`config.mk`:
```
export PLATFORM = asap7
export DESIGN_NAME = rf_wport_ctrl
export DESIGN_NICKNAME = d
export VERILOG_FILES = /design/src/rtl/rf_ctrl_pkg.sv /design/src/rtl/rf_wport_ctrl_rr_arbiter.sv /design/src/rtl/rf_wport_ctrl.sv
export SDC_FILE = /design/constraint.sdc
export NUM_CORES = 1
export LEC_CHECK = 0
export ABC_AREA = 1
export BUFFER_PORTS_ARGS = -buffer_cell BUFx2_ASAP7_75t_R
export CAP_MARGIN = 20
export CORE_MARGIN = 1.5
export CORE_UTILIZATION = 40
export CORNER = BC
export DETAILED_ROUTE_END_ITERATION = 16
export PLACE_DENSITY = 0.68
export SYNTH_ARGS = -nofsm -noshare
export SYNTH_HDL_FRONTEND = slang
export SYNTH_SLANG_ARGS = --single-unit
```
`constraint.sdc`:
```
# times in ps, capacitances in fF
create_clock -name clk -period 300 [get_ports clk]
set_clock_uncertainty 5 [all_clocks]
set_input_delay 15 -clock clk [delete_from_list [all_inputs] [get_ports clk]]
set_output_delay 15 -clock clk [all_outputs]
set_load 3 [all_outputs]
```
`src/rtl/rf_ctrl_pkg.sv`:
```
// Shared constants and types for the register-file write-port controller.
package rf_ctrl_pkg;

  localparam int unsigned RF_ADDR_W   = 5;
  localparam int unsigned RF_DATA_W   = 32;
  localparam int unsigned RF_DEPTH    = 32;
  localparam int unsigned RF_LAST_REG = 31;
  localparam int unsigned SKIP_CNT_W  = 16;

  typedef enum logic {
    INIT = 1'b0,
    ARB  = 1'b1
  } state_t;

  // One register-file write: destination and payload.
  typedef struct packed {
    logic [RF_ADDR_W-1:0] addr;
    logic [RF_DATA_W-1:0] data;
  } rf_wr_t;

endpackage

```
`src/rtl/rf_wport_ctrl_rr_arbiter.sv`:
```
// Combinational round-robin arbiter: first requester at or above i_ptr wins, wrapping at N.
module rr_arbiter #(
  parameter int unsigned N     = 2,
  parameter int unsigned PTR_W = $clog2(N)
) (
  input  logic [N-1:0]     i_req,
  input  logic [PTR_W-1:0] i_ptr,
  output logic [N-1:0]     o_gnt,
  output logic [PTR_W-1:0] o_gnt_idx
);

  logic [2*N-1:0] w_dbl;
  logic [N-1:0]   w_rot;
  logic           w_found;
  logic [PTR_W:0] w_sum;

  // Rotate requests so i_ptr sits at bit 0, pick the lowest set bit, then un-rotate the index.
  always_comb begin
    w_dbl     = {i_req, i_req} >> i_ptr;
    w_rot     = w_dbl[N-1:0];
    w_found   = 1'b0;
    w_sum     = '0;
    o_gnt_idx = '0;
    o_gnt     = '0;
    for (int unsigned k = 0; k < N; k++) begin
      if (!w_found && w_rot[k]) begin
        w_found = 1'b1;
        w_sum   = {1'b0, i_ptr} + (PTR_W+1)'(k);
      end
    end
    if (w_sum >= (PTR_W+1)'(N)) begin
      o_gnt_idx = PTR_W'(w_sum - (PTR_W+1)'(N));
    end else begin
      o_gnt_idx = PTR_W'(w_sum);
    end
    if (w_found) begin
      o_gnt = N'(1) << o_gnt_idx;
    end
  end

endmodule

```
`src/rtl/rf_wport_ctrl.sv`:
```
// Register-file write-port owner: zero sweep after reset, then round-robin writeback arbitration.
// Optional macro RF_ZERO_SKIP_EN: accepted writes to r0 are dropped and counted on skip_cnt.
module rf_wport_ctrl
  import rf_ctrl_pkg::*;
#(
  parameter int unsigned    N_REQ      = 2,
  parameter bit             INIT_SWEEP = 1'b1,
  parameter logic [31:0]    INIT_VALUE = 32'h0
) (
  input  logic                         clk,
  input  logic                         rst,
  input  logic [N_REQ-1:0]             req_valid,
  input  logic [RF_ADDR_W*N_REQ-1:0]   req_addr,
  input  logic [RF_DATA_W*N_REQ-1:0]   req_data,
  output logic [N_REQ-1:0]             req_ready,
  output logic                         wE,
  output logic [RF_ADDR_W-1:0]         rW,
  output logic [RF_DATA_W-1:0]         busW,
  output logic                         init_done
`ifdef RF_ZERO_SKIP_EN
  , output logic [SKIP_CNT_W-1:0]      skip_cnt
`endif
);

  localparam int unsigned PTR_W = $clog2(N_REQ);

  state_t                 r_state, w_state_nxt;
  logic [RF_ADDR_W-1:0]   r_sweep_cnt, w_sweep_nxt;
  logic [PTR_W-1:0]       r_rr_ptr, w_ptr_nxt;
  logic                   r_we, w_we_nxt;
  rf_wr_t                 r_wr, w_wr_nxt;
  logic                   r_init_done, w_init_done_nxt;
  logic [N_REQ-1:0]       w_gnt;
  logic [PTR_W-1:0]       w_gnt_idx;
  logic [N_REQ-1:0]       w_ready;
  rf_wr_t                 w_sel;
`ifdef RF_ZERO_SKIP_EN
  logic [SKIP_CNT_W-1:0]  r_skip_cnt, w_skip_nxt;
`endif

  rr_arbiter #(
    .N     (N_REQ),
    .PTR_W (PTR_W)
  ) u_arb (
    .i_req     (req_valid),
    .i_ptr     (r_rr_ptr),
    .o_gnt     (w_gnt),
    .o_gnt_idx (w_gnt_idx)
  );

  // Accept only in ARB and never in a reset cycle; depends on valid/state, not data.
  always_comb begin
    w_ready = '0;
    if (r_state == ARB && !rst) begin
      w_ready = w_gnt;
    end
  end

  // Pick the granted requester's address/data (one-hot OR mux).
  always_comb begin
    w_sel = '0;
    for (int unsigned i = 0; i < N_REQ; i++) begin
      if (w_gnt[i]) begin
        w_sel.addr = req_addr[i*RF_ADDR_W +: RF_ADDR_W];
        w_sel.data = req_data[i*RF_DATA_W +: RF_DATA_W];
      end
    end
  end

  // Next-state and next-output logic.
  always_comb begin
    w_state_nxt     = r_state;
    w_sweep_nxt     = r_sweep_cnt;
    w_ptr_nxt       = r_rr_ptr;
    w_we_nxt        = 1'b0;
    w_wr_nxt        = r_wr;
    w_init_done_nxt = r_init_done;
`ifdef RF_ZERO_SKIP_EN
    w_skip_nxt      = r_skip_cnt;
`endif
    case (r_state)
      INIT: begin
        // The cycle presenting the last sweep write hands over to arbitration.
        if (r_we && r_wr.addr == RF_ADDR_W'(RF_LAST_REG)) begin
          w_state_nxt     = ARB;
          w_init_done_nxt = 1'b1;
        end else begin
          w_we_nxt      = 1'b1;
          w_wr_nxt.addr = r_sweep_cnt;
          w_wr_nxt.data = INIT_VALUE;
          w_sweep_nxt   = r_sweep_cnt + RF_ADDR_W'(1);
        end
      end
      ARB: begin
        w_init_done_nxt = 1'b1;
        if (|(req_valid & w_ready)) begin
          w_we_nxt = 1'b1;
          w_wr_nxt = w_sel;
`ifdef RF_ZERO_SKIP_EN
          if (w_sel.addr == '0) begin
            w_we_nxt   = 1'b0;
            w_skip_nxt = r_skip_cnt + SKIP_CNT_W'(1);
          end
`endif
          if (w_gnt_idx == PTR_W'(N_REQ-1)) begin
            w_ptr_nxt = '0;
          end else begin
            w_ptr_nxt = w_gnt_idx + PTR_W'(1);
          end
        end
      end
      default: ;
    endcase
  end

  // State and output registers with synchronous reset.
  always_ff @(posedge clk) begin
    if (rst) begin
      r_state     <= INIT_SWEEP ? INIT : ARB;
      r_sweep_cnt <= RF_ADDR_W'(1);
      r_rr_ptr    <= '0;
      r_we        <= 1'b0;
      r_wr        <= '0;
      r_init_done <= 1'b0;
`ifdef RF_ZERO_SKIP_EN
      r_skip_cnt  <= '0;
`endif
    end else begin
      r_state     <= w_state_nxt;
      r_sweep_cnt <= w_sweep_nxt;
      r_rr_ptr    <= w_ptr_nxt;
      r_we        <= w_we_nxt;
      r_wr        <= w_wr_nxt;
      r_init_done <= w_init_done_nxt;
`ifdef RF_ZERO_SKIP_EN
      r_skip_cnt  <= w_skip_nxt;
`endif
    end
  end

  assign req_ready = w_ready;
  assign wE        = r_we;
  assign rW        = r_wr.addr;
  assign busW      = r_wr.data;
  assign init_done = r_init_done;
`ifdef RF_ZERO_SKIP_EN
  assign skip_cnt  = r_skip_cnt;
`endif

endmodule

```
`asap7_excerpts/config.mk`:
```
# Some lines of asap7/config.mk
# The design's config.mk overrides what is set with ?=.
export DONT_USE_CELLS          = *x1p*_ASAP7* *xp*_ASAP7*
export DONT_USE_CELLS          += SDF* ICG*
export PLACE_DENSITY ?= 0.60
export MIN_ROUTING_LAYER       ?= M2
export MIN_CLK_ROUTING_LAYER   ?= M4
export MAX_ROUTING_LAYER       ?= M7
```
`asap7_excerpts/tech.lef`:
```
# Some lines of asap7/lef/asap7_tech_1x_201209.lef
LAYER M2
  TYPE ROUTING ;
  DIRECTION HORIZONTAL ;
  WIDTH 0.018 ;
  PITCH 0.045 0.036 ;
END M2
LAYER M3
  TYPE ROUTING ;
  DIRECTION VERTICAL ;
  PITCH 0.036 ;
  WIDTH 0.018 ;
END M3
LAYER M4
  TYPE ROUTING ;
  DIRECTION HORIZONTAL ;
  PITCH 0.048 ;
  WIDTH 0.024 ;
END M4
LAYER M5
  TYPE ROUTING ;
  DIRECTION VERTICAL ;
  PITCH 0.048 ;
  WIDTH 0.024 ;
END M5
LAYER M6
  TYPE ROUTING ;
  DIRECTION HORIZONTAL ;
  PITCH 0.064 ;
  WIDTH 0.032 ;
END M6
LAYER M7
  TYPE ROUTING ;
  DIRECTION VERTICAL ;
  PITCH 0.064 ;
  WIDTH 0.032 ;
  TYPE ROUTING ;
  DIRECTION VERTICAL ;
END M7
# Some lines of asap7/lef/asap7sc7p5t_28_R_1x_220121a.lef
SITE asap7sc7p5t
  CLASS CORE ;
  SIZE 0.054 BY 0.270 ;
END asap7sc7p5t
```
`asap7_excerpts/setRC.tcl`:
```
# Some lines of asap7/setRC.tcl
# kohm/um and fF/um, for estimates until the routed wires are extracted.
set_layer_rc -layer M2 -resistance 4.62311E-02 -capacitance 1.84542E-01
set_layer_rc -layer M3 -resistance 3.63251E-02 -capacitance 1.53955E-01
set_layer_rc -layer M4 -resistance 2.03083E-02 -capacitance 1.89434E-01
set_layer_rc -layer M5 -resistance 1.93005E-02 -capacitance 1.71593E-01
set_layer_rc -layer M6 -resistance 1.18619E-02 -capacitance 1.76146E-01
set_layer_rc -layer M7 -resistance 1.25311E-02 -capacitance 1.47030E-01
set_wire_rc -signal -resistance 3.23151E-02 -capacitance 1.73323E-01
set_wire_rc -clock -resistance 5.13971E-02 -capacitance 1.44549E-01
```
`asap7_excerpts/cells.lib`:
```
/* An excerpt, not the whole library; the values are those that the flow read. It holds, for a
   selection of cell families, the type with the most total area after synthesis of the first run.
   Some cells of the worst setup path after layout of the first run are included. Some of that
   path's arcs have their delay table, with only the index points near the path's slews and loads.
   Units and nominal conditions, the same in each file, are given once. Everything else is left out.
   */
/* asap7/lib/NLDM/asap7sc7p5t_AO_RVT_FF_nldm_211120.lib.gz */
library (asap7sc7p5t_AO_RVT_FF_nldm_211120) {
  delay_model : table_lookup;
  capacitive_load_unit (1,ff);
  leakage_power_unit : "1pW";
  time_unit : "1ps";
  voltage_unit : "1V";
  nom_temperature : 0;
  nom_voltage : 0.77;
  operating_conditions (PVT_0P77V_0C) {
    process : 1;
    temperature : 0;
    voltage : 0.77;
  }
  lu_table_template (delay_template_7x7_x1) {
    variable_1 : input_net_transition;
    variable_2 : total_output_net_capacitance;
  }
  cell (AOI21x1_ASAP7_75t_R) {
    area : 0.11664;
    pin (Y) {
      direction : output;
      function : "(!A1 * !B) + (!A2 * !B)";
      timing () {
        related_pin : "A2";
        timing_sense : negative_unate;
        timing_type : combinational;
        cell_fall (delay_template_7x7_x1) {
          index_1 ("5, 10, 20");
          index_2 ("0.72, 1.44, 2.88");
          values ( \
            "6.04325, 7.53782, 10.4532", \
            "6.92913, 8.51255, 11.4528", \
            "8.257, 10.0469, 13.3079" \
          );
        }
      }
    }
    pin (A1) {
      direction : input;
      capacitance : 1.23979;
    }
    pin (A2) {
      direction : input;
      capacitance : 1.08977;
    }
    pin (B) {
      direction : input;
      capacitance : 1.24162;
    }
  }
}
/* asap7/lib/NLDM/asap7sc7p5t_INVBUF_RVT_FF_nldm_220122.lib.gz */
library (asap7sc7p5t_INVBUF_RVT_FF_nldm_211120) {
  lu_table_template (delay_template_7x7_x1) {
    variable_1 : input_net_transition;
    variable_2 : total_output_net_capacitance;
  }
  cell (BUFx2_ASAP7_75t_R) {
    area : 0.0729;
    pin (Y) {
      direction : output;
      function : "A";
      timing () {
        related_pin : "A";
        timing_sense : positive_unate;
        timing_type : combinational;
        cell_fall (delay_template_7x7_x1) {
          index_1 ("5, 10, 20, 40");
          index_2 ("2.88, 5.76, 11.52");
          values ( \
            "15.6055, 19.421, 26.363", \
            "17.2451, 21.0313, 27.9712", \
            "20.3794, 24.1683, 31.066", \
            "25.2633, 29.1814, 36.1697" \
          );
        }
      }
    }
    pin (A) {
      direction : input;
      capacitance : 0.577042;
    }
  }
  cell (INVx2_ASAP7_75t_R) {
    area : 0.05832;
    pin (Y) {
      direction : output;
      function : "!A";
      timing () {
        related_pin : "A";
        timing_sense : negative_unate;
        timing_type : combinational;
        cell_rise (delay_template_7x7_x1) {
          index_1 ("20, 40, 80");
          index_2 ("1.44, 2.88, 5.76");
          values ( \
            "8.25895, 11.2629, 15.8389", \
            "10.978, 14.9511, 21.1601", \
            "14.7425, 20.1642, 28.4331" \
          );
        }
      }
    }
    pin (A) {
      direction : input;
      capacitance : 1.32045;
    }
  }
}
/* asap7/lib/NLDM/asap7sc7p5t_OA_RVT_FF_nldm_211120.lib.gz */
library (asap7sc7p5t_OA_RVT_FF_nldm_211120) {
  cell (OAI21x1_ASAP7_75t_R) {
    area : 0.11664;
    leakage_power () {
      value : 91.5746;
    }
    pin (Y) {
      direction : output;
      function : "(!A1 * !A2) + (!B)";
    }
    pin (A1) {
      direction : input;
      capacitance : 1.23921;
    }
    pin (A2) {
      direction : input;
      capacitance : 1.07892;
    }
    pin (B) {
      direction : input;
      capacitance : 1.37889;
    }
  }
}
/* asap7/lib/NLDM/asap7sc7p5t_SIMPLE_RVT_FF_nldm_211120.lib.gz */
library (asap7sc7p5t_SIMPLE_RVT_FF_nldm_250407) {
  lu_table_template (delay_template_7x7) {
    variable_1 : input_net_transition;
    variable_2 : total_output_net_capacitance;
  }
  cell (AND2x2_ASAP7_75t_R) {
    area : 0.08748;
    pin (Y) {
      direction : output;
      function : "(A * B)";
      timing () {
        related_pin : "A";
        timing_sense : positive_unate;
        timing_type : combinational;
        cell_fall (delay_template_7x7) {
          index_1 ("40, 80, 160");
          index_2 ("1.44, 2.88");
          values ( \
            "25.0816, 27.4386", \
            "32.54, 35.0937", \
            "43.3031, 46.1448" \
          );
        }
      }
    }
    pin (A) {
      direction : input;
      capacitance : 0.565527;
    }
    pin (B) {
      direction : input;
      capacitance : 0.577011;
    }
  }
  cell (NAND2x1_ASAP7_75t_R) {
    area : 0.08748;
    cell_leakage_power : 73.0228;
    leakage_power () {
      value : 73.0228;
    }
    pin (Y) {
      direction : output;
      function : "(!A) + (!B)";
    }
    pin (A) {
      direction : input;
      capacitance : 1.07898;
    }
    pin (B) {
      direction : input;
      capacitance : 1.08055;
    }
  }
}
/* asap7/lib/NLDM/asap7sc7p5t_SEQ_RVT_FF_nldm_220123.lib */
library (asap7sc7p5t_SEQ_RVT_FF_nldm_220123) {
  lu_table_template (delay_template_7x7) {
    variable_1 : input_net_transition;
    variable_2 : total_output_net_capacitance;
  }
  cell (DFFHQNx1_ASAP7_75t_R) {
    area : 0.2916;
    leakage_power () {
      value : 150.698;
    }
    pin (QN) {
      direction : output;
      function : "IQN";
      timing () {
        related_pin : "CLK";
        timing_sense : non_unate;
        timing_type : rising_edge;
        cell_fall (delay_template_7x7) {
          index_1 ("20, 40");
          index_2 ("5.76, 11.52");
          values ( \
            "54.6668, 69.46", \
            "58.5865, 73.3693" \
          );
        }
      }
    }
    pin (CLK) {
      direction : input;
      capacitance : 0.52201;
    }
    pin (D) {
      direction : input;
      capacitance : 0.62135;
    }
    ff (IQN,IQNN) {
      clocked_on : "CLK";
      next_state : "!D";
    }
  }
}
```
### Yosys cells after proc, flatten, opt, wreduce, memory -nomap -nowiden

Index checks and enable logic that the tools add are counted.

| operators by class | value |
|---|---|
| mux-type cells | 20 |
| magnitude comparators | 1 |
| reduce and logical (&&, ||, !) cells | 9 |
| shift-type cells | 2 |
| equality and inequality tests | 4 |
| bitwise operators | 3 |
| $add $sub $neg | 4 |

Operators by type and width:

| kind | number |
|---|---|
| $mux 37 | 4 |
| $pmux 37 s2 | 1 |
| $mux 1 | 10 |
| $mux 2 | 3 |
| $reduce_and 2->1 | 3 |
| $add 5x1->5 const B | 1 |
| $eq 5x5->1 const B | 1 |
| $ne 2x2->1 const B | 2 |
| $pmux 1 s2 | 2 |
| $shr 4x1->2 | 1 |
| $logic_and 1x1->1 | 3 |
| $add 1x1->2 const B | 1 |
| $and 2x2->2 | 1 |
| $ge 2x2->1 const B | 1 |
| $logic_not 1->1 | 2 |
| $ne 2x1->1 const B | 1 |
| $not 1->1 | 2 |
| $reduce_or 2->1 | 1 |
| $shl 1x1->2 const A | 1 |
| $add 1x1->1 const B | 1 |
| $sub 1x1->1 const B | 1 |

| storage, ports and cells | value |
|---|---|
| logic and storage cells | 50 |
| bits of input ports | 78 |
| flip-flop bits (word level) | 46 |
| output and inout port bits | 41 |

### Longest topological paths before layout

Gate-level depths: netlist of the first run.

| depth | value |
|---|---|
| depth in word-level cells | 14 |
| depth in mapped cells | 9 |
| mapped depth without buffers | 7 |

### Modules after synthesis

Synthesis of the first run repeated with hierarchy kept, for this count alone.

| unflattened totals | value |
|---|---|
| cell total of the unflattened synthesis | 294 |
| area total of the unflattened synthesis | 37.252 um2 |

By module, submodules not included:

| module | sequential area each (um2) | instances | area an instance (um2) | cells each |
|---|---|---|---|---|
| rf_wport_ctrl | 13.414 | 1 | 36.771 | 288 |
| rr_arbiter | 0.000 | 1 | 0.481 | 6 |

### Worst setup path before layout of the first run

Ideal clock, no wire load.

| timing | value |
|---|---|
| path type | register to register |
| from | reg r_rr_ptr |
| to | reg r_wr (netlist bit busW[0]) |
| stages on the path, launching flop included | 9 |
| data required time | 280.5 ps |
| slack | 110.5 ps |
| period minus slack after synthesis | 189.5 ps |
| library setup time | 14.5 ps |
| buffers on the path | 3 |
| data arrival time | 170.0 ps |
| cell sequence | DFFHQNx1 BUFx6f INVx2 AOI21x1 BUFx6f OAI21x1 NAND3x2 BUFx12f OAI21x1 |

| between the ends | value |
|---|---|
| cells in the longest elaborated chain, start to end | 14 |
| elaborated cells between the ends (all ways) | 22 |
| those cells by class | add/sub: 2; order compare: 1; eq/ne: 1; shift: 2; mux: 11; bitwise: 1; reduce/logical: 4 |

RTL lines:

| element | RTL line | source |
|---|---|---|
| start: declaration | rf_wport_ctrl.sv:29 | `logic [PTR_W-1:0] r_rr_ptr, w_ptr_nxt;` |
| start signal: assignment | rf_wport_ctrl.sv:131 | `r_rr_ptr <= w_ptr_nxt;` |
| $shr 4x1->2 | rf_wport_ctrl_rr_arbiter.sv:19 | `w_dbl = {i_req, i_req} >> i_ptr;` |
| $mux 1 | rf_wport_ctrl_rr_arbiter.sv:26 | `if (!w_found && w_rot[k]) begin` |
| $logic_not 1->1 | rf_wport_ctrl_rr_arbiter.sv:26 |  |
| $logic_and 1x1->1 | rf_wport_ctrl_rr_arbiter.sv:26 |  |
| $mux 2 | rf_wport_ctrl_rr_arbiter.sv:26 |  |
| $ge 2x2->1 / $sub 1x1->1 (equally long branches) | rf_wport_ctrl_rr_arbiter.sv:31, rf_wport_ctrl_rr_arbiter.sv:32 |  |
| $mux 1 | rf_wport_ctrl_rr_arbiter.sv:31 | `if (w_sum >= (PTR_W+1)'(N)) begin` |
| $shl 1x1->2 | rf_wport_ctrl_rr_arbiter.sv:37 | `o_gnt = N'(1) << o_gnt_idx;` |
| $mux 2 * | rf_wport_ctrl_rr_arbiter.sv:36 | `if (w_found) begin` |
| $mux 2 | rf_wport_ctrl.sv:54 | `if (r_state == ARB && !rst) begin` |
| $and 2x2->2 | rf_wport_ctrl.sv:96 | `if (\|(req_valid & w_ready)) begin` |
| $reduce_or 2->1 | rf_wport_ctrl.sv:96 |  |
| $ne 2x1->1 (no line) | -- |  |
| $reduce_and 2->1 (no line) | -- |  |
| end signal: assignment | rf_wport_ctrl.sv:133 | `r_wr <= w_wr_nxt;` |
| end: declaration | rf_wport_ctrl.sv:31 | `rf_wr_t r_wr, w_wr_nxt;` |

Every way passes the cells marked *; elsewhere a longest branch is shown, timed or not. The select of a mux whose other input is x is not followed.
A chain may end at the register's enable or synchronous reset.

### Final worst setup path of the first run

| timing | value |
|---|---|
| from | reg r_rr_ptr |
| to | out req_ready[0] |

| between the ends | value |
|---|---|
| cells in the longest elaborated chain, start to end | 10 |
| elaborated cells between the ends (all ways) | 14 |
| those cells by class | add/sub: 2; order compare: 1; shift: 2; mux: 7; reduce/logical: 2 |

RTL lines:

| element | RTL line | source |
|---|---|---|
| $shr 4x1->2 | rf_wport_ctrl_rr_arbiter.sv:19 |  |
| $mux 1 | rf_wport_ctrl_rr_arbiter.sv:26 |  |
| $logic_not 1->1 | rf_wport_ctrl_rr_arbiter.sv:26 |  |
| $logic_and 1x1->1 | rf_wport_ctrl_rr_arbiter.sv:26 |  |
| $mux 2 | rf_wport_ctrl_rr_arbiter.sv:26 |  |
| $ge 2x2->1 / $sub 1x1->1 (equally long branches) | rf_wport_ctrl_rr_arbiter.sv:31, rf_wport_ctrl_rr_arbiter.sv:32 |  |
| $mux 1 | rf_wport_ctrl_rr_arbiter.sv:31 |  |
| $shl 1x1->2 | rf_wport_ctrl_rr_arbiter.sv:37 |  |
| $mux 2 * | rf_wport_ctrl_rr_arbiter.sv:36 |  |
| $mux 2 * | rf_wport_ctrl.sv:54 |  |
| end: declaration | rf_wport_ctrl.sv:15 | `output logic [N_REQ-1:0] req_ready,` |

Every way passes the cells marked *; elsewhere a longest branch is shown, timed or not.

### Cells and area after synthesis of the first run, for the excerpt's cell types

Cells by type:

| cell | number | area of all instances (um2) |
|---|---|---|
| DFFHQNx1 | 46 | 13.414 |
| NAND2x1 | 76 | 6.648 |
| OAI21x1 | 45 | 5.249 |
| AOI21x1 | 10 | 1.166 |
| BUFx2 | 12 | 0.875 |
| AND2x2 | 4 | 0.350 |
| INVx2 | 5 | 0.292 |
| types not in the excerpt (14) | 121 | 10.352 |
| total | 319 | 38.345 |

### Slew, load and delay along the final worst setup path of the first run

With extracted wires. A load is pins plus wire; the timer also models wire resistance, so a delay can differ from the table's value at that load.

| start of the path | value |
|---|---|
| path type | register to output |
| launch clock arrival | 40.8 ps |

Arcs:

| cell | pins | transitions | wire delay to the input (ps) | input slew (ps) | load (fF) | cell delay (ps) |
|---|---|---|---|---|---|---|
| DFFHQNx1 | CLK->QN | rise->fall | 0.0 | 30.3 | 6.97 | 59.5 |
| INVx2 | A->Y | fall->rise | 0.3 | 45.6 | 1.12 | 10.6 |
| AOI21x1 | A2->Y | rise->fall | 0.1 | 12.5 | 2.01 | 10.0 |
| BUFx3 | A->Y | fall->fall | 0.1 | 19.0 | 44.47 | 40.3 |
| AND2x2 | A->Y | fall->fall | 2.1 | 88.4 | 1.66 | 34.0 |
| BUFx2 | A->Y | fall->fall | 0.2 | 10.4 | 3.35 | 17.8 |

| at the end point | value |
|---|---|
| data arrival time | 216.3 ps |
| data required time | 280.0 ps |
| slack | 63.7 ps |

==> flow_summary.json, run 1 <==
{
  "die_h_um": 12.8,
  "ys_top_cells_by_area": "DFFHQNx1_ASAP7_75t_R (35%), NAND2x1_ASAP7_75t_R (17%), OAI21x1_ASAP7_75t_R (14%)",
  "postSynthNetCount": 397,
  "run_status": "completed",
  "detail_route.first_pass.iterations": 2,
  "final_nets": 578,
  "core_region_area_um2": 92.4,
  "cts_buffers": 5,
  "total_routed_wirelength_um": 902,
  "clkSlewWorstSetupHoldPaths_ps": 32,
  "slowest_cp_cell": "DFFHQNx1_ASAP7_75t_R",
  "worst_ep_arrival_time_ps": 216,
  "maxSlewViolCount": 0,
  "worst_r2r_startpoint": "r_state",
  "slowest_delay_ps": 60,
  "overflow": 0,
  "worstHoldPathType": "in2reg",
  "global_route.usage.m4_pct": 2.20,
  "fillers": 541,
  "top_usage_layer_grt": "M3",
  "cts-root-buf": "BUFx2_ASAP7_75t_R",
  "cellLeakagePower_nw": 35.8,
  "finalHoldViolations": 0,
  "cts.sinks": 46,
  "hpwl_um": 707,
  "io_buffers": 118,
  "drive_gt1_share_pct": 44.3,
  "cts_tree": "built",
  "cts_resized": 0,
  "design.portCount": 119,
  "mappedNetlistArea_um2": 38.3,
  "timing.rr.end": "rW[1]",
  "timing.critical_path.cells": "INVx2 -> AOI21x1 -> BUFx3 -> AND2x2 -> BUFx2",
  "worstSetupPathType": "reg2out",
  "drt_iter0_markers": 49,
  "routed-via-count": 3178,
  "syn_avg_cell_area_um2": 0.120,
  "timing.critical_path.to_type": "output port",
  "ys_warn_count": 1,
  "layout.cells.non_filler": 571,
  "timing.max_cap.violations": 0,
  "final_routed_drc_violation_total": 0,
  "crit_required_ps": 280,
  "tmin_final_ps": 236,
  "timing.critical_path.from_type": "flop",
  "synth.ff_latch_count": 46,
  "cts-htree-levels": 2,
  "via_count_of_the_first_global_routing_pass": 3267,
  "avg_vias_per_cell": 5.57,
  "ant_nets": 0,
  "worst_path_dominant_cell_family": "buffers and inverters",
  "synth_sequential_area_ratio_pct": 35.0,
  "setup_violation_total_in_the_final_timing_report": 0,
  "worstSetupEndpoint": "req_ready[0]",
  "gr_layer_usage_m3_pct": 14.1,
  "initial_core_util_pct": 41.5,
  "setup_repair_after_global_routing_missed_its_margin": "no",
  "grt_start_max_net_pins": 37,
  "hold_path_depth": 5,
  "antenna_cells": 0,
  "tightest_slew_ps": 124,
  "worst_skew_pair.late_latency_ps": 42,
  "netlist.top_cell.by_area": "DFFHQNx1_ASAP7_75t_R",
  "critPathBufInv": 3,
  "rrSetupSlack_ps": 78,
  "grt_first_pass_wirelength_mm": 1.47,
  "synth_top_area_share_pct": 35.0,
  "reg2regPathDepth": 6,
  "peakVddDrop_v": 0.00418,
  "crit_cells": 5,
  "area.growth.synth_to_final_pct": 39.7,
  "die-area_um2": 164,
  "grt_usage_pct": 6.87,
  "num_rows": 35,
  "crit_path_start": "r_rr_ptr",
  "gp_routability_congestion": 0.508,
  "synthesis.instances": 319,
  "holdBufCountCts": 68,
  "post_cts.repair.setup_buffers": 0,
  "critPathMaxFanout": 36,
  "globalRoutem2Util_pct": 13.5,
  "routed_length_per_placed_instance_um": 1.58,
  "cellPowerDensity_mw_per_mm2": 9130,
  "number_of_library_cell_types_mapped_by_synthesis": 21,
  "dieWidth_um": 12.8,
  "slew_headroom_pct": 61.2,
  "finalPower_w": 0.000489,
  "finalSetupTns_ps": 0,
  "max-clock-path-buffers": 2,
  "post-place-cells": 495,
  "fmaxAchievable_mhz": 4230,
  "timing.final.crit_share_pct": 78.8
}
==> flip-flops by register name, summed over array words and instances, names as in the netlist <==
| name | cells |
|---|---|
| wE | 1 |
| r_sweep_cnt | 5 |
| rW | 5 |
| busW | 32 |
| init_done | 1 |
| r_state | 1 |
| r_rr_ptr | 1 |
==> cell families after synthesis <==
logic type	after synthesis	synth area share, %
buf+inv	72	12.2
flops	46	35.0
simple gates	107	26.2
compound gates	93	26.2
xor+xnor	1	0.418
==> synth_stat cells <==
master                number
AOI21x1_ASAP7_75t_R       10
NAND3x1_ASAP7_75t_R        6
NAND3x2_ASAP7_75t_R        1
INVx2_ASAP7_75t_R          5
BUFx12f_ASAP7_75t_R        3
DFFHQNx1_ASAP7_75t_R      46
AOI211x1_ASAP7_75t_R       2
OAI21x1_ASAP7_75t_R       45
INVx4_ASAP7_75t_R          1
XOR2x2_ASAP7_75t_R         1
NAND2x1_ASAP7_75t_R       76
NOR2x1_ASAP7_75t_R        17
AO21x2_ASAP7_75t_R         7
OA21x2_ASAP7_75t_R         1
AO21x1_ASAP7_75t_R        28
NAND2x2_ASAP7_75t_R        1
INVx1_ASAP7_75t_R         47
AND2x2_ASAP7_75t_R         4
BUFx2_ASAP7_75t_R         12
AND3x1_ASAP7_75t_R         2
BUFx6f_ASAP7_75t_R         4
==> worst min path at each step <==
stage,start,end,slack [ps]
after floorplan,rst,rW[1],23
after global placement,rst,rW[1],26
after detailed placement,rst,rW[1],26
after CTS,req_addr[1],rW[1],0.04
after global routing,req_addr[1],rW[1],0.6
final,req_addr[1],rW[1],0.6
==> cell usage in the layout, fill, tap and decap left out, types with 2 or more instances in the layout <==
| cell type | instances |
|---|---|
| INVx2_ASAP7_75t_R | 5 |
| NAND3x1_ASAP7_75t_R | 6 |
| BUFx3_ASAP7_75t_R | 5 |
| AOI211x1_ASAP7_75t_R | 2 |
| NOR2x1_ASAP7_75t_R | 17 |
| AO21x1_ASAP7_75t_R | 28 |
| BUFx2_ASAP7_75t_R | 191 |
| AND3x1_ASAP7_75t_R | 2 |
| NAND2x1_ASAP7_75t_R | 76 |
| INVx1_ASAP7_75t_R | 47 |
| AND2x2_ASAP7_75t_R | 4 |
| OAI21x1_ASAP7_75t_R | 45 |
| AO21x2_ASAP7_75t_R | 7 |
| DFFHQNx1_ASAP7_75t_R | 46 |
| AOI21x1_ASAP7_75t_R | 10 |
| BUFx6f_ASAP7_75t_R | 2 |
==> worst register-to-register path, stage delays in order (launching register included) <==
cell	delay, ps
DFFHQNx1_ASAP7_75t_R	67
NOR2x1_ASAP7_75t_R	23
OAI21x1_ASAP7_75t_R	35
BUFx3_ASAP7_75t_R	35
NAND2x2_ASAP7_75t_R	26
OAI21x1_ASAP7_75t_R	14
AOI21x1_ASAP7_75t_R	10
==> through the flow <==
stage               utilization, %  worst slack [ps]  cell area, um2  hold WS [ps]
global placement              51.4              80.7            47.5          25.8
CTS                           58.0              54.4            53.6        0.0408
detailed placement            51.4              76.4            47.5          25.8
floorplan                        -               111            38.3          22.8
finish                        58.0              63.7            53.6         0.650
global route                  58.0              46.9            53.6         0.628
==> per-layer routing <==
layer,up-vias,wire length (um)
M1,1349,-
M2,1567,328
M3,176,424
M4,86,66
M5,0,83
M6,0,0
M7,-,0
==> final cells by class <==
cell class | count | area, um2 | share of cell area, %
well taps | 70 | 2.04 | 3.81
clock buffers | 8 | 1.15 | 2.15
inverters | 53 | 2.43 | 4.54
flip-flops and latches | 46 | 13.4 | 25.0
repair buffers | 193 | 14.3 | 26.7
multi-input cells | 201 | 20.3 | 37.8
==> report_power, final <==
part | total, W | switching [W] | leakage [nW] | internal, W
Clock | 0.000174 | 0.0000766 | 0.989 | 0.0000977
Combinational | 0.0000794 | 0.0000394 | 27.3 | 0.0000400
Sequential | 0.000235 | 0.00000250 | 7.53 | 0.000233
Total | 0.000489 | 0.000119 | 35.8 | 0.000370
Power figures use the tool's default switching activity.
==> run 2: changes to the inputs <==
Settings changed: ABC_AREA 1 to 0, PLACE_DENSITY 0.68 to 0.71.
Clock period 300 ps to 220 ps, I/O delays scaled along.
==> run 2 against run 1 <==
  * Global-route usage grew 0.45 points
  * Clock power is essentially flat
  * Routed wire length shrank 5.0%
  * Register-to-register slack lost 51 ps
  * Critical path type unchanged
  * Sequential power grew 37%
  * Critical endpoint unchanged
  * Highest routed layer unchanged
  * Critical path depth shrank 2
  * Area after synthesis shrank 19%
  * Largest power group unchanged
  * Total power grew 25%
==> flow_summary.json, run 2 <==
{
  "postSynthNetCount": 303,
  "max-clock-path-buffers": 2,
  "dieWidth_um": 11.8,
  "slowest_cp_cell": "DFFHQNx1_ASAP7_75t_R",
  "routed_length_per_placed_instance_um": 1.76,
  "finalPower_w": 0.000612,
  "mappedNetlistArea_um2": 31.1,
  "grt_start_max_net_pins": 39,
  "synthesis.instances": 225,
  "synth_top_area_share_pct": 43.1,
  "cts_buffers": 5,
  "synth.ff_latch_count": 46,
  "worstSetupPathType": "reg2out",
  "synth_sequential_area_ratio_pct": 43.1,
  "core_region_area_um2": 76.0,
  "io_buffers": 118,
  "hold_ws_ps": 3.05,
  "postSynth.asyncResetShare_pct": 0,
  "overflow": 0,
  "maxSlewViolCount": 0,
  "power.internal_w": 0.000468,
  "finalHoldViolations": 0,
  "cts-htree-levels": 2,
  "finalSetupTns_ps": 0,
  "avg_vias_per_cell": 6.16,
  "die-area_um2": 140,
  "slowest_delay_ps": 52,
  "timing.critical_path.to_type": "output port",
  "routed-via-count": 2995,
  "antenna_cells": 0,
  "timing.final.crit_share_pct": 91.9,
  "drt_iter0_markers": 48,
  "worst_path_dominant_cell_family": "flip-flops",
  "tmin_final_ps": 202,
  "crit_required_ps": 204,
  "fmaxAchievable_mhz": 4940,
  "worstHoldPathType": "in2reg",
  "cts_resized": 0,
  "layout.cells.most_common": "BUFx2_ASAP7_75t_R",
  "die_h_um": 11.8,
  "worst_skew_pair.late_latency_ps": 41,
  "number_of_library_cell_types_mapped_by_synthesis": 27,
  "pwr-share-comb_pct": 18.7,
  "ys_top_cells_by_area": "DFFHQNx1_ASAP7_75t_R (43%), AO22x2_ASAP7_75t_R (14%), AO32x1_ASAP7_75t_R (14%)",
  "via_count_of_the_first_global_routing_pass": 2991,
  "final_nets": 499,
  "grt_usage_pct": 7.31,
  "run_status": "completed",
  "peakVddDrop_v": 0.00339,
  "drive_gt1_share_pct": 62.6,
  "timing.max_cap.violations": 0,
  "cellPowerDensity_mw_per_mm2": 13000,
  "design.portCount": 119,
  "critPathBufInv": 1,
  "place_worst_setup_slack_ps": 39.9,
  "pwr-share-seq_pct": 52.4,
  "p_sw_share_pct": 23.5,
  "ys_warn_count": 1,
  "num_rows": 32,
  "area.growth.synth_to_final_pct": 51.7,
  "setup_violation_total_in_the_final_timing_report": 0,
  "timing.final.ws_setup_ps": 17.7,
  "ant_nets": 0,
  "synth_top_flop_cell": "DFFHQNx1_ASAP7_75t_R",
  "worst_ep_arrival_time_ps": 186,
  "total_routed_wirelength_um": 857,
  "cts_tree": "built",
  "critPathMaxFanout": 38,
  "cts.sinks": 46,
  "netlist_top_cells_count": "DFFHQNx1_ASAP7_75t_R (46), INVx1_ASAP7_75t_R (42), AO32x1_ASAP7_75t_R (37)",
  "grt_first_pass_wirelength_mm": 1.33,
  "detail_route.first_pass.iterations": 3,
  "tightest_slew_ps": 95.4,
  "post_cts.repair.setup_buffers": 0,
  "setup_repair_after_global_routing_missed_its_margin": "no",
  "initial_core_util_pct": 41.0,
  "netlist.top_cell.by_area": "DFFHQNx1_ASAP7_75t_R",
  "final_routed_drc_violation_total": 0,
  "cellLeakagePower_nw": 27.9,
  "timing.critical_path.cells": "OA21x2 -> AND2x2 -> BUFx2",
  "clockPowerShare_pct": 28.8,
  "timing.critical_path.from_type": "flop",
  "cts-root-buf": "BUFx2_ASAP7_75t_R",
  "syn_avg_cell_area_um2": 0.138,
  "synth.most_common_cell": "DFFHQNx1_ASAP7_75t_R",
  "clkSlewWorstSetupHoldPaths_ps": 31,
  "largest_register_ff_count": 32,
  "hpwl_um": 616,
  "p_switching_w": 0.000144,
  "layout.cells.most_common_list": "BUFx2_ASAP7_75t_R (211), DFFHQNx1_ASAP7_75t_R (46), INVx1_ASAP7_75t_R (42)",
  "slew_headroom_pct": 70.2,
  "gp_routability_congestion": 0.530,
  "holdBufCountCts": 87
}
==> run 2: logic make-up (layout without fill, tap and decap cells) <==
family	count (synthesis)	after routing	synth area share, %
AO/OA/AOI/OAI	87	87	35.9
buffers and inverters	64	261	12.3
flip-flops	46	46	43.1
AND/OR/NAND/NOR	27	27	8.24
XOR/XNOR	1	1	0.515
==> run 2: final timing paths <==
| path | depth (start not counted) | from | to | slack, ps |
|---|---|---|---|---|
| min reg2reg | 1 | r_sweep_cnt[3] | r_sweep_cnt[3] | 37 |
| max reg2reg | 4 | r_rr_ptr | rW[3] | 27 |
| min | 5 | req_valid[0] | r_rr_ptr | 3 |
| max | 3 | r_rr_ptr | req_ready[0] | 18 |
==> run 2: metrics by stage <==
stage	std cells	utilization (%)	cell area, um2
2_1_floorplan	225	-	31.1
3_3_place_gp	391	52.8	40.1
3_5_place_dp	391	52.8	40.1
4_1_cts	486	62.1	47.3
5_1_grt	486	62.1	47.3
6_report	486	62.1	47.3
==> run 2: final cells by class <==
| class | instances | area, um2 |
|---|---|---|
| clock buffers | 8 | 0.787 |
| fillers | 397 | 28.8 |
| inverters | 43 | 1.90 |
| multi-input cells | 115 | 13.9 |
| flip-flops and latches | 46 | 13.4 |
| well taps | 64 | 1.87 |
| repair buffers | 210 | 15.4 |
==> run 2: power by group through the flow <==
| stage | combinational [W] | sequential, W | clock, W |
|---|---|---|---|
| after floorplan | 0.0000452 | 0.000333 | 0 |
| after global placement | 0.0000769 | 0.000333 | 0 |
| after detailed placement | 0.0000774 | 0.000334 | 0 |
| after CTS | 0.000114 | 0.000321 | 0.000179 |
| after global routing | 0.000120 | 0.000321 | 0.000187 |
| final | 0.000115 | 0.000321 | 0.000177 |
==> run 2: worst min-delay path, stage by stage <==
cell and delay, ps:
BUFx2_ASAP7_75t_R 10, BUFx2_ASAP7_75t_R 16, INVx1_ASAP7_75t_R 8, OAI21x1_ASAP7_75t_R 7, AND3x1_ASAP7_75t_R 11
==> run 2: layer usage <==
metal | track usage [%] | wire length [um]
M7 | 0 | 0
M6 | 0 | 0
M5 | 3.25 | 69
M4 | 2.89 | 95
M3 | 13.7 | 364
M2 | 16.1 | 327
==> run 3: changes to the inputs <==
Settings changed: RECOVER_POWER set to 100.
==> run 3 against run 2 <==
  * Sequential cell count did not move
  * Critical path depth did not move
  * Clock power barely moved
  * Sequential share of layout area rose by 0.15 points
  * Total power fell by 0.16%
  * Via count rose by 0.53%
  * Count of clock-buffer cells in the layout did not move
  * First-iteration DRC count rose by 13%
  * Routed wire length did not move
==> flow_summary.json, run 3 (synthesis gave the netlist of run 2 again) <==
{
  "globalRoutem2Util_pct": 16.1,
  "timing.critical_path.cells": "OA21x2 -> AND2x2 -> BUFx2",
  "gp_routability_congestion": 0.530,
  "grt_start_max_net_pins": 39,
  "cts-htree-levels": 2,
  "maxSlewViolCount": 0,
  "finalHoldViolations": 0,
  "io_buffers": 118,
  "final_nets": 499,
  "setup_repair_after_global_routing_missed_its_margin": "no",
  "holdBufCountCts": 87,
  "hold_ws_ps": 3.27,
  "core_region_area_um2": 76.0,
  "max-clock-path-buffers": 2,
  "ant_nets": 0,
  "drt_iter0_markers": 54,
  "worst_skew_pair.late_latency_ps": 40,
  "gr_layer_usage_m3_pct": 13.7,
  "detail_route.first_pass.iterations": 2,
  "layout.cells.most_common_list": "BUFx2_ASAP7_75t_R (214), DFFHQNx1_ASAP7_75t_R (46), INVx1_ASAP7_75t_R (42)",
  "timing.max_cap.violations": 0,
  "avg_vias_per_cell": 6.20,
  "timing.final.crit_share_pct": 91.5,
  "cts_tree": "built",
  "slowest_cp_cell": "DFFHQNx1_ASAP7_75t_R",
  "top_usage_layer_grt": "M2",
  "worstHoldPathType": "in2reg",
  "grt_first_pass_wirelength_mm": 1.33,
  "tmin_final_ps": 201,
  "post-place-cells": 391,
  "clkSlewWorstSetupHoldPaths_ps": 30,
  "worst_ep_arrival_time_ps": 185,
  "routed_length_per_placed_instance_um": 1.76,
  "post_cts.repair.setup_buffers": 0,
  "antenna_cells": 0,
  "initial_core_util_pct": 41.0,
  "worstSetupPathType": "reg2out",
  "dieWidth_um": 11.8,
  "drive_gt1_share_pct": 59.2,
  "global_route.usage.m4_pct": 2.89,
  "total_routed_wirelength_um": 857,
  "num_rows": 32,
  "design.portCount": 119,
  "tightest_slew_ps": 98.2,
  "layout.cells.non_filler": 486,
  "timing.critical_path.to_type": "output port",
  "cts_resized": 0,
  "setup_violation_total_in_the_final_timing_report": 0,
  "grt_usage_pct": 7.31,
  "hpwl_um": 616,
  "cellLeakagePower_nw": 27.2,
  "largest_register_ff_count": 32,
  "die_h_um": 11.8,
  "layout.cells.most_common": "BUFx2_ASAP7_75t_R",
  "rrSetupSlack_ps": 28,
  "peakVddDrop_v": 0.00338,
  "critPathMaxFanout": 38,
  "post-route-util_pct": 61.8,
  "cellPowerDensity_mw_per_mm2": 13000,
  "fmaxAchievable_mhz": 4970,
  "timing.critical_path.from_type": "flop",
  "routed-via-count": 3011,
  "final_routed_drc_violation_total": 0,
  "cts_buffers": 5,
  "finalSetupTns_ps": 0,
  "cts-root-buf": "BUFx2_ASAP7_75t_R",
  "area.growth.synth_to_final_pct": 50.9,
  "crit_required_ps": 204,
  "slew_headroom_pct": 69.3,
  "slowest_delay_ps": 51,
  "via_count_of_the_first_global_routing_pass": 2991,
  "overflow": 0,
  "cts.sinks": 46,
  "run_status": "completed",
  "die-area_um2": 140
}
-- run 3: cell count changes in the layout (fill, tap and decap cells not counted) --
cell	delta
BUFx3_ASAP7_75t_R	-3
BUFx2_ASAP7_75t_R	+3
AO22x1_ASAP7_75t_R	+14
AO22x2_ASAP7_75t_R	-14
-- run 3: metrics by stage --
stage	cell area (um2)	total power, W	worst slack, ps
after floorplan	31.1	0.000378	47.6
after global placement	40.1	0.000410	43.3
after detailed placement	40.1	0.000411	39.9
after CTS	47.3	0.000614	11.8
after global routing	47.0	0.000627	10.8
final	47.0	0.000611	18.7
-- run 3: where the power goes --
| part | internal (W) | leakage, nW | switching [W] |
|---|---|---|---|
| combinational | 0.0000724 | 19.1 | 0.0000416 |
| clock | 0.0000783 | 0.576 | 0.0000980 |
| sequential | 0.000317 | 7.53 | 0.00000370 |
| total | 0.000468 | 27.2 | 0.000143 |
-- run 3: final cells by class --
| type | instances | area (um2) |
|---|---|---|
| multi-input cells | 115 | 13.7 |
| clock buffers | 8 | 0.787 |
| flip-flops and latches | 46 | 13.4 |
| fillers | 402 | 29.0 |
| inverters | 43 | 1.90 |
| repair buffers | 210 | 15.3 |
| well taps | 64 | 1.87 |
-- run 3: final timing paths --
check | from | to | cells past startpoint
min | req_data[61] | busW[29] | 4
max reg2reg | r_rr_ptr | rW[2] | 4
max | r_rr_ptr | req_ready[0] | 3
min reg2reg | r_sweep_cnt[3] | r_sweep_cnt[3] | 1
-- run 3: metal layers --
layer | routed length (um) | part of all wire, %
M6 | 0 | 0
M4 | 92 | 11
M3 | 366 | 43
M2 | 329 | 38
M5 | 70 | 8.2
M7 | 0 | 0
-- run 3: worst max-delay path: cells and delay by family (launching register included) --
kind | cells | cell delay, ps
AO/OA/AOI/OAI | 1 | 44
buffers and inverters | 1 | 17
flip-flops | 1 | 51
AND/OR/NAND/NOR | 1 | 30
